==> src/rtl/fifo_wr_arbiter.sv <==
// fifo_wr_arbiter: round-robin burst arbiter that funnels N_REQ requesters into one FIFO write port.
// Optional macro FIFO_WR_ARBITER_SRC_TAG_EN prepends the source index to fifo_wr_data.
module fifo_wr_arbiter #(
  parameter int WIDTH_DATA = 8,
  parameter int N_REQ      = 4,
  parameter int NUMWORDS   = 16,
  parameter int MAX_BURST  = 4,
  localparam int IDX_W     = $clog2(N_REQ),
  localparam int USED_W    = $clog2(NUMWORDS + 1),
`ifdef FIFO_WR_ARBITER_SRC_TAG_EN
  localparam int FIFO_W    = WIDTH_DATA + IDX_W
`else
  localparam int FIFO_W    = WIDTH_DATA
`endif
) (
  input  logic                        clk,
  input  logic                        rst,
  input  logic [N_REQ-1:0]            req_valid,
  input  logic [N_REQ*WIDTH_DATA-1:0] req_data,
  output logic [N_REQ-1:0]            req_ready,
  input  logic [USED_W-1:0]           fifo_usedw,
  output logic                        fifo_wr_en,
  output logic [FIFO_W-1:0]           fifo_wr_data,
  output logic [IDX_W-1:0]            src_idx,
  output logic                        busy
);

  typedef enum logic [0:0] {ST_IDLE = 1'b0, ST_BURST = 1'b1} state_t;

  state_t                state;
  logic [IDX_W-1:0]      ptr;
  logic [IDX_W-1:0]      owner;
  logic [7:0]            beat_cnt;
  logic [IDX_W-1:0]      pick;
  logic [IDX_W-1:0]      search_base;
  logic [WIDTH_DATA-1:0] pick_data;
  logic                  room;
  logic                  owner_hold;
  logic                  found;
  logic                  xfer;
  logic                  start_grant;

  function automatic logic [IDX_W-1:0] next_idx(input logic [IDX_W-1:0] i);
    next_idx = (i == IDX_W'(N_REQ - 1)) ? {IDX_W{1'b0}} : i + {{(IDX_W-1){1'b0}}, 1'b1};
  endfunction

  // The write being presented this cycle counts against the fill level; one extra bit avoids wrap.
  assign room = ({1'b0, fifo_usedw} + {{USED_W{1'b0}}, fifo_wr_en}) < (USED_W + 1)'(NUMWORDS);

  // Grant selection: a valid locked owner wins, otherwise search upward from the rotation base.
  always_comb begin
    int s;
    owner_hold  = (state == ST_BURST) && req_valid[owner];
    search_base = (state == ST_BURST) ? next_idx(owner) : ptr;
    found       = 1'b0;
    pick        = {IDX_W{1'b0}};
    s           = 0;
    if (owner_hold) begin
      found = 1'b1;
      pick  = owner;
    end else begin
      for (int k = N_REQ - 1; k >= 0; k--) begin
        s = int'(search_base) + k;
        if (s >= N_REQ) begin
          s = s - N_REQ;
        end else begin
          s = s;
        end
        if (req_valid[s]) begin
          found = 1'b1;
          pick  = IDX_W'(s);
        end else begin
          found = found;
        end
      end
    end
    xfer        = found && room && !rst;
    start_grant = xfer && !owner_hold;
    pick_data   = req_data[pick*WIDTH_DATA +: WIDTH_DATA];
  end

  // One-hot ready decode of the selected requester.
  always_comb begin
    for (int i = 0; i < N_REQ; i++) begin
      req_ready[i] = xfer && (pick == IDX_W'(i));
    end
  end

  assign busy = (state == ST_BURST);

  // Burst FSM, rotation pointer and registered FIFO write port.
  always_ff @(posedge clk) begin
    if (rst) begin
      state        <= ST_IDLE;
      ptr          <= {IDX_W{1'b0}};
      owner        <= {IDX_W{1'b0}};
      beat_cnt     <= 8'd0;
      fifo_wr_en   <= 1'b0;
      fifo_wr_data <= {FIFO_W{1'b0}};
      src_idx      <= {IDX_W{1'b0}};
    end else begin
      fifo_wr_en <= xfer;
      if (xfer) begin
        src_idx <= pick;
`ifdef FIFO_WR_ARBITER_SRC_TAG_EN
        fifo_wr_data <= {pick, pick_data};
`else
        fifo_wr_data <= pick_data;
`endif
      end

      if (start_grant) begin
        owner    <= pick;
        beat_cnt <= 8'd1;
        if (MAX_BURST > 1) begin
          state <= ST_BURST;
          // A new grant that replaces a dropped owner still rotates past that owner.
          if (state == ST_BURST) begin
            ptr <= next_idx(owner);
          end
        end else begin
          state <= ST_IDLE;
          ptr   <= next_idx(pick);
        end
      end else if (owner_hold) begin
        if (xfer) begin
          beat_cnt <= beat_cnt + 8'd1;
          if (beat_cnt == 8'(MAX_BURST - 1)) begin
            state <= ST_IDLE;
            ptr   <= next_idx(owner);
          end
        end
      end else if (state == ST_BURST) begin
        state <= ST_IDLE;
        ptr   <= next_idx(owner);
      end
    end
  end

endmodule

==> config.mk <==
export PLATFORM = asap7
export DESIGN_NAME = fifo_wr_arbiter
export DESIGN_NICKNAME = d
export VERILOG_FILES = /design/src/rtl/fifo_wr_arbiter.sv
export SDC_FILE = /design/constraint.sdc
export NUM_CORES = 1
export LEC_CHECK = 0
export ABC_AREA = 1
export BUFFER_PORTS_ARGS = -buffer_cell BUFx2_ASAP7_75t_R
export CORE_AREA = 0.5 0.5 9 9.2
export CORNER = TC
export DETAILED_ROUTE_END_ITERATION = 8
export DIE_AREA = 0 0 9.5 9.7
export MAX_ROUTING_LAYER = M5
export PLACE_DENSITY = 0.68
export SYNTH_ARGS = -nofsm -noshare
export SYNTH_HDL_FRONTEND = slang
export SYNTH_SLANG_ARGS = --single-unit
==> constraint.sdc <==
# times in ps, capacitances in fF
create_clock -name clk -period 495 [get_ports clk]
set_clock_uncertainty 5 [all_clocks]
set_input_delay 0 -clock clk [delete_from_list [all_inputs] [get_ports clk]]
set_output_delay 0 -clock clk [all_outputs]
set_load 1 [all_outputs]
==> results of run 1 <==
[state kept, by name (all words and copies together), names as in the netlist]
register and cells:
fifo_wr_data 8, busy 1, fifo_wr_en 1, ptr 2, src_idx 2, owner 2, beat_cnt 8
[per-layer routing]
metal / routed length, µm / up-vias / global-route usage (%)
M3: 282 / 108 / 16.1
M4: 29 / 25 / 1.22
M2: 224 / 1217 / 18.1
M5: 21 / 0 / 2.69
M6: 0 / 0 / -
M1: - / 1036 / -
M7: 0 / - / -
[repair_timing]
action,CTS,global route
endpoints found under the setup margin,1,5
hold buffers,49,0
hold endpoints to repair,11,0
gates resized for setup,1,1
pin swaps,1,0
setup buffers,1,1
[placed cells by master, fill, tap and decap left out]
| cell | instances |
|---|---|
| BUFx3 | 3 |
| OR4x1 | 3 |
| NAND2x2 | 3 |
| INVx2 | 4 |
| NOR3x1 | 1 |
| BUFx6f | 1 |
| INVx3 | 2 |
| NAND3x1 | 2 |
| DFFHQNx2 | 1 |
| AND2x4 | 2 |
| AND3x1 | 5 |
| INVx1 | 44 |
| XNOR2x1 | 1 |
| OAI21x1 | 21 |
| XOR2x2 | 1 |
| OA21x2 | 4 |
| AOI21x1 | 39 |
| AND5x1 | 1 |
| OR3x1 | 2 |
| NOR2x2 | 3 |
| NOR2x1 | 21 |
| OA211x2 | 4 |
| AO32x1 | 2 |
| AND2x2 | 15 |
| NAND2x1 | 27 |
| DFFHQNx1 | 23 |
| AND4x1 | 1 |
| OR5x1 | 1 |
| INVx4 | 2 |
| BUFx2 | 110 |
| AO21x1 | 14 |
[layout make-up]
type                    instances  area, µm²
well taps                      64       1.87
clock inverters                 1     0.0729
inverters                      51       2.41
flip-flops and latches         24       7.01
repair buffers                111       8.21
fillers                       399       34.9
multi-input cells             173       18.1
clock buffers                   3      0.219
[power groups by stage]
stage	Sequential (mW)	Clock, mW	Combinational [mW]
floorplan	0.0867	0	0.251
global placement	0.0883	0	0.262
detailed placement	0.0881	0	0.263
CTS	0.0855	0.0261	0.291
global route	0.0861	0.0275	0.307
finish	0.0854	0.0259	0.292
[worst paths after layout]
kind              slack (ps)         from               to
setup / recovery          21         busy  fifo_wr_data[5]
hold reg to reg           50       ptr[0]           ptr[0]
hold / removal           0.9  req_data[6]  fifo_wr_data[6]
setup reg to reg          21         busy  fifo_wr_data[5]
[through the flow]
stage	instances	worst slack, ps
after CTS	426	11.8
after detailed placement	372	51.6
after global routing	427	4.20
after floorplan	255	84.6
final	427	20.5
after global placement	372	57.2
[cells by family after synthesis]
logic type / after synthesis / synth area share (%)
buffers and inverters: 58 / 12.3
XOR/XNOR: 2 / 1.17
AND/OR/NAND/NOR: 87 / 29.4
AO/OA/AOI/OAI: 84 / 32.6
flip-flops: 24 / 24.5
[critical path: stages (launching register included)]
cell and delay, ps:
DFFHQNx2 85, AND2x4 33, NOR2x2 25, INVx4 25, NAND2x1 23, AOI21x1 14
INVx2 21, NAND2x2 13, INVx2 10, OAI21x1 11, AOI21x1 21, AOI21x1 24
BUFx3 31, BUFx6f 25, NAND2x1 16, AOI21x1 11, BUFx2 20, AOI21x1 11
BUFx2 20, BUFx2 16
==> run metrics, run 1 <==
overall routing resource usage 10.2%; area growth from synthesis to final layout 32.4%; share of cells above drive strength 1 42.7%; WL final 559 µm; synth warn 1; Placer Congestion 0.587; I/O pins 59; CTS max path bufs 2; Clk Latency, worst-skew pair 50 ps; classification of the worst setup path flop to flop; Root Buffer BUFx2; Max Slew Vio Count 0; GRT overflow 0; Tcrit/Tclk final 95.9%; drt first-iter violations 35; top-area cell type share of the netlist area 24.5%; # nets final 407; buffers added on ports 58; critical path launch point type flop; async set-reset flop share out of synthesis 0%; Hold Path Stages 6; post-synthesis cell type count 31; worst slew margin relative to its limit 71.5%; post-route ant nets 0; CP required 534 ps; CTS tree done; Reg power frac 21.2%; Net Sw Power 0.198 mW; fin crit period 474 ps; clk slew on worst S/H paths 44 ps; Final Cell Area 37.9 µm²; setup TNS 0 ps; WL/cell 1.31 µm; Clk pwr share 6.4%; Yosys top cell by area DFFHQNx1; Worst Path Max Fanout 12; CTS buffer count 3; Initial Utilization 39.3%; Gate power share 72.4%; Core Util, Final 52.0%; Power Internal 0.204 mW; final hold vios 0; Synthesized Nets 298; flops & latches, synth 24; CP Data Arrival Time 514 ps; max frequency 2.11 GHz; RSZ-0062 raised after global routing no; final setup fails 0; Post-Synthesis Cells 255; Least-Margin Pin Slew 91.3 ps; Fin Hold WS 0.938 ps; core area 72.8 µm²; die area 92.2 µm²; r2r worst-path depth 19; synth top area cells DFFHQNx1 (24%), AOI21x1 (16%), OAI21x1 (8.6%); max cap viols 0; Synth Flop Type DFFHQNx1; VDD IR-drop max 3180 µV; hpwl dp 427 µm; Sink Count 24; post-synthesis sequential area ratio 24.5%; synth cell count leaders INVx1 (45), AOI21x1 (39), NAND2x1 (27), DFFHQNx1 (24); Core Rows 32; most frequent cell after synthesis INVx1; TritonRoute pass-1 iters 3; Hold Path Class input port to flop; number of global-route vias before repair 2433; synthesized cell area 28.6 µm²; outcome complete, no violations; Die X 9.50 µm; Die Ht 9.70 µm; Worst Setup End Kind flop; Ant. Diodes 0; average cell area after synthesis 0.112 µm²; largest net degree at the start of global routing 17; switch share 49.3%; placed inst area 33.8 µm²; Pwr Density 10600 mW/mm²; Leak 31.9 nW; DR vias/cell 5.59; DR vias 2386; Remaining DRCs 0; H-tree depth 1; global-route wire length before repair 974 µm; total power 0.403 mW
Note: power is estimated with default switching activity, not from simulation.
==> run 2, diff against run 1 <==
Settings changed: CORE_AREA 0.5 0.5 9 9.2 to 0.5 0.5 7.9 8.1, DIE_AREA 0 0 9.5 9.7 to 0 0 8.4 8.6, PLACE_DENSITY 0.68 to 0.85.
==> run 2 against run 1 <==
  * Sequential power is essentially flat
  * Utilization grew 16 points
  * Design area is essentially flat
  * Global-route usage grew 3.8 points
  * Largest power group unchanged
==> run metrics, run 2 (same netlist as run 1, synthesis figures left out) <==
outcome complete, no violations; final setup fails 0 (unchanged); core area 55.5 µm² (-24%); # nets final 410 (+0.74%); Sink Count 24 (unchanged); Reg power frac 20.7% (-0.5 points); I/O pins 59 (unchanged); CTS tree done; r2r worst-path depth 19 (unchanged); die area 72.2 µm² (-22%); max frequency 2.10 GHz (-0.17%); Leak 32.3 nW (+1.5%); largest net degree at the start of global routing 17 (unchanged); wire length on M3 326 µm (+16%); DR vias/cell 5.86 (+4.9%); area growth from synthesis to final layout 32.5% (about the same); CP required 534 ps (about the same); setup TNS 0 ps (unchanged); DRT M2 WL 215 µm (-4.0%); WL final 597 µm (+6.8%); share of cells above drive strength 1 43.2% (+0.47 points); Die X 8.40 µm (-12%); Tcrit/Tclk final 96.0% (+0.16 points); R2R Path Start busy; Core Rows 28 (-13%); Gate power share 73.0% (+0.6 points); final hold vios 0 (unchanged); Setup crit end fifo_wr_data[4]; number of global-route vias before repair 2408 (-1.0%); DR vias 2473 (+3.6%); biggest regs beat_cnt: 8 flops, fifo_wr_data: 8 flops; VDD IR-drop max 3160 µV (-0.52%); switch share 49.6% (+0.28 points); RSZ-0062 raised after global routing no; leading cell type in the layout, fill and taps excluded BUFx2; Remaining DRCs 0 (unchanged); Die Ht 8.60 µm (-11%); buffers added on ports 58 (unchanged); commonest non-fill, non-tap cells in the layout BUFx2 (110), INVx1 (44), AOI21x1 (39); Placer Congestion 0.627 (+6.8%); Worst Setup End Kind flop; R2R Path End fifo_wr_data[4]; hpwl dp 418 µm (-2.1%); critical path launch point type flop; WL/cell 1.41 µm (+8.1%); H-tree depth 1 (unchanged); Layout Cells excl Fill 422 (-1.2%); clk slew on worst S/H paths 45 ps (about the same); WL M4 36 µm (+24%); Initial Utilization 51.5% (+12 points); classification of the worst setup path flop to flop; Power Internal 0.208 mW (+2.0%); Clk pwr share 6.3% (about the same); total power 0.413 mW (+2.6%); Ant. Diodes 0 (unchanged); dpl ws 42.9 ps (-8.77 ps); Cells after DPL 364 (-2.2%); fin crit period 475 ps (+0.811 ps); Worst Path Max Fanout 12 (unchanged); worst slew margin relative to its limit 72.7% (+1.2 points); Root Buffer BUFx2; CTS max path bufs 2 (unchanged); Pwr Density 10900 mW/mm² (+2.5%); post-route ant nets 0 (unchanged); GRT overflow 0 (unchanged); max cap viols 0 (unchanged); Fin Hold WS 2.49 ps (+1.56 ps); drt first-iter violations 57 (+63%); Max Slew Vio Count 0 (unchanged); Hold Path Class input port to flop; global-route wire length before repair 1.02 mm (+5.0%); TritonRoute pass-1 iters 3 (unchanged); Clk Latency, worst-skew pair 50 ps (about the same); Crit. Startpoint busy; final setup margin 19.7 ps (-0.811 ps); Core Util, Final 68.3% (+16 points); placed inst area 33.5 µm² (-0.86%); overall routing resource usage 14.0% (+3.8 points); R2R Setup Slk 20 ps (about the same); Least-Margin Pin Slew 87.4 ps (-3.87 ps); CP Data Arrival Time 515 ps (about the same); CTS buffer count 3 (unchanged); Final Cell Area 37.9 µm² (about the same); Net Sw Power 0.205 mW (+3.1%)
run 2: worst min-delay path by stage:
stage,startpoint,end,slack (ps),cells after the start
floorplan,req_data[17],fifo_wr_data[1],3,2
global placement,req_data[17],fifo_wr_data[1],21,3
detailed placement,req_data[17],fifo_wr_data[1],22,3
CTS,req_data[6],fifo_wr_data[6],0.4,6
global route,req_data[6],fifo_wr_data[6],5,6
finish,req_data[6],fifo_wr_data[6],2,6
run 2: routing by layer:
layer	vias to the layer above	share of wire (%)	GRT usage, %
M3	115	55	23.6
M4	26	6.0	2.14
M5	0	3.2	2.86
M6	0	0	-
M1	1042	-	-
M2	1290	36	23.2
M7	-	0	-
run 2: cell type report:
cell class	instances	area (µm²)
multi-input combinational	173	18.1
tap	56	1.63
timing repair buffer	114	8.47
fill	269	17.6
clock inverter	1	0.0729
inverter	51	2.41
clock buffer	3	0.219
sequential	24	7.01
run 2: power by group through the flow:
stage / combinational, mW / clock [mW] / sequential (mW)
2_1_floorplan: 0.251 / 0 / 0.0867
3_3_place_gp: 0.258 / 0 / 0.0882
3_5_place_dp: 0.261 / 0 / 0.0884
4_1_cts: 0.292 / 0.0259 / 0.0857
5_1_grt: 0.315 / 0.0272 / 0.0861
6_report: 0.302 / 0.0259 / 0.0855
run 2: critical path: stages (launching register included):
cell and delay, ps:
DFFHQNx2 83, AND2x4 32, NOR2x2 24, INVx4 25, NAND2x1 23, AOI21x1 14
INVx2 18, NAND2x2 13, INVx2 10, OAI21x1 11, AOI21x1 21, AOI21x1 27
BUFx3 26, BUFx3 28, NAND2x1 19, AOI21x1 13, BUFx2 21, AOI21x1 11
BUFx2 20, BUFx2 16
run 2: repair_timing:
action / in CTS / in global routing
hold buffers: 49 / 0
pin swaps: 1 / 1
resized for setup: 1 / 1
setup buffers: 2 / 3
cloned: 0 / 0
hold endpoints to repair: 11 / 0
setup endpoints to repair: 1 / 5
==> run 3, diff against run 2 <==
Settings changed: GPL_TIMING_DRIVEN set to 0, SETUP_SLACK_MARGIN set to 20.0.
==> run 3 against run 2 <==
  * Die area unchanged
  * Combinational power up 26%
  * Utilization rose by 4.9 points
  * Routed wire length is 19% higher
  * Sequential share of layout area decreased by 1.2 points
  * Register-to-register slack better by 8 ps
  * Clock power is 8.1% higher
  * Non-clock buffer count rose by 24
  * Worst hold slack better by 3.5 ps
  * First-iteration DRC count is 39% lower
  * Critical path depth shrank 1
==> run metrics, run 3 (same netlist as run 1, synthesis figures left out) <==
VDD IR-drop max 3320 µV (+4.9%); Ant. Diodes 0 (unchanged); number of global-route vias before repair 2591 (+7.6%); Tcrit/Tclk final 94.4% (-1.6 points); share of cells above drive strength 1 46.4% (+3.2 points); Setup crit end fifo_wr_data[4]; Hold Path Class input port to flop; WL final 709 µm (+19%); R2R Setup Slk 28 ps (+8 ps); largest net degree at the start of global routing 14 (-3); CTS buffer count 3 (unchanged); CTS tree done; final hold vios 0 (unchanged); classification of the worst setup path flop to flop; max cap viols 0 (unchanged); total power 0.495 mW (+20%); final setup fails 0 (unchanged); worst path cell trace AND2x4, NOR2x2, INVx4, BUFx12f, OAI21x1, OAI21x1, AND2x2, AOI21x1, NAND2x1, AOI21x1, INVx4, BUFx12f, BUFx6f, AOI21x1, AOI21x1, BUFx2, AOI21x1, BUFx2; WP depth 18 (-1); most used cell, CP AOI21x1; commonest non-fill, non-tap cells in the layout BUFx2 (110), INVx1 (45), AOI21x1 (39); Crit. Startpoint busy; leading cell type in the layout, fill and taps excluded BUFx2; Buf/Inv on CP 7 (-1); drt first-iter violations 35 (-39%); setup TNS 0 ps (unchanged); outcome complete, no violations; area growth from synthesis to final layout 42.0%; Die Ht 8.60 µm (unchanged); R2R Path End fifo_wr_data[4]; critical path launch point type flop; GRT overflow 0 (unchanged); CP required 530 ps (-4 ps); Max stage delay cell, worst path DFFHQNx2; buffers added on ports 58 (unchanged); Reg power frac 17.2% (-3.5 points); Max Slew Vio Count 0 (unchanged); Gate power share 77.2% (+4.2 points); CP Data Arrival Time 502 ps (-12 ps); Initial Utilization 51.5% (unchanged); Least-Margin Pin Slew 85.7 ps (-1.69 ps); fin crit period 467 ps (-8.12 ps); worst slew margin relative to its limit 73.2% (+0.53 points); post-route ant nets 0 (unchanged); Die X 8.40 µm (unchanged); Remaining DRCs 0 (unchanged); r2r worst-path depth 18 (-1); clk slew on worst S/H paths 44 ps (about the same); TritonRoute pass-1 iters 3 (unchanged); global-route wire length before repair 1.07 mm (+4.6%); RSZ-0062 raised after global routing no; Crit path max-delay family buffers and inverters; overall routing resource usage 14.6% (+0.56 points); Worst Path Max Fanout 8 (-4); Layout Cells excl Fill 446 (+5.7%); Sink Count 24 (unchanged); Hold Path Stages 6 (unchanged); Root Buffer BUFx2; CTS max path bufs 2 (unchanged); H-tree depth 1 (unchanged); # nets final 434 (+5.9%); Fin Hold WS 5.96 ps (+3.47 ps); Cells after DPL 369 (+1.4%); DR vias/cell 6.08 (+3.8%); R2R Path Start busy; WL/cell 1.59 µm (+12%); crit-path max cell delay 87 ps (+3 ps); die area 72.2 µm² (unchanged); max frequency 2.14 GHz (+1.7%); switch share 45.5% (-4.1 points); Core Rows 28 (unchanged); Leak 36.4 nW (+13%); Net Sw Power 0.225 mW (+10%); biggest regs beat_cnt: 8 flops, fifo_wr_data: 8 flops; Power Internal 0.270 mW (+29%); Placer Congestion 0.578 (-7.9%); Worst Setup End Kind flop; core area 55.5 µm² (unchanged); I/O pins 59 (unchanged); hpwl dp 430 µm (+2.8%); Pwr Density 12200 mW/mm² (+12%); Clk Latency, worst-skew pair 50 ps (about the same); DR vias 2712 (+9.7%); Clk pwr share 5.7% (-0.6 points)
[run 3: cell types whose count changed in the layout (fill, tap and decap cells not counted)]
cell     previous run  this run
BUFx3               6        22
BUFx6f              1         5
BUFx12f             0         2
BUFx4               0         2
BUFx4f              0         1
INVx1              44        45
INVx2               4         3
INVx3               2         1
[run 3: how the worst min path moves through the flow]
stage                 startpoint              end  slack (ps)
floorplan           req_data[17]  fifo_wr_data[1]           3
global placement    req_data[17]  fifo_wr_data[1]          21
detailed placement  req_data[17]  fifo_wr_data[1]          22
CTS                  req_data[6]  fifo_wr_data[6]         0.7
global route         req_data[6]  fifo_wr_data[6]           6
finish               req_data[6]  fifo_wr_data[6]           6
[run 3: repair_timing]
action	4_1_cts	5_1_grt
pin swaps	1	7
hold endpoints to repair	17	0
hold buffers	49	0
resized for setup	1	1
endpoints found under the setup margin	3	10
gates cloned	0	1
setup buffers	4	19
[run 3: per-layer routing]
layer	routed length [µm]	part of all wire, %	track usage, %	up-vias
M2	243	34	22.5	1412
M7	0	0	-	-
M5	25	3.5	3.16	0
M6	0	0	-	0
M1	-	-	-	1091
M3	388	55	25.7	179
M4	52	7.3	2.31	30
[run 3: final cells by class]
| class | instances | area [µm²] |
|---|---|---|
| multi-input cells | 173 | 18.1 |
| plain buffers | 7 | 1.14 |
| inverters | 51 | 2.39 |
| fillers | 264 | 14.9 |
| well taps | 56 | 1.63 |
| flip-flops and latches | 24 | 7.01 |
| repair buffers | 131 | 10.0 |
| clock buffers | 4 | 0.335 |
[run 3: power by group through the flow]
stage / Combinational, mW / Clock [mW] / Sequential (mW)
detailed placement: 0.289 / 0 / 0.0876
CTS: 0.323 / 0.0277 / 0.0848
global placement: 0.286 / 0 / 0.0875
finish: 0.382 / 0.0280 / 0.0850
global route: 0.395 / 0.0295 / 0.0855
floorplan: 0.251 / 0 / 0.0867
[run 3: stage by stage]
step                      setup WS, ps  utilization [%]  cell area, µm²
after floorplan                   84.6                -            28.6
after global placement            50.1             62.1            34.5
after detailed placement          47.2             62.1            34.5
after CTS                         23.6             69.9            38.8
after global routing              13.6             73.2            40.6
final                             27.8             73.2            40.6
[run 3: worst reg2reg max path, delay by kind of cell (launching register included)]
kind	cells	stage delay (ps)
simple gates	4	98
buf+inv	7	144
flops	1	86
compound gates	7	124
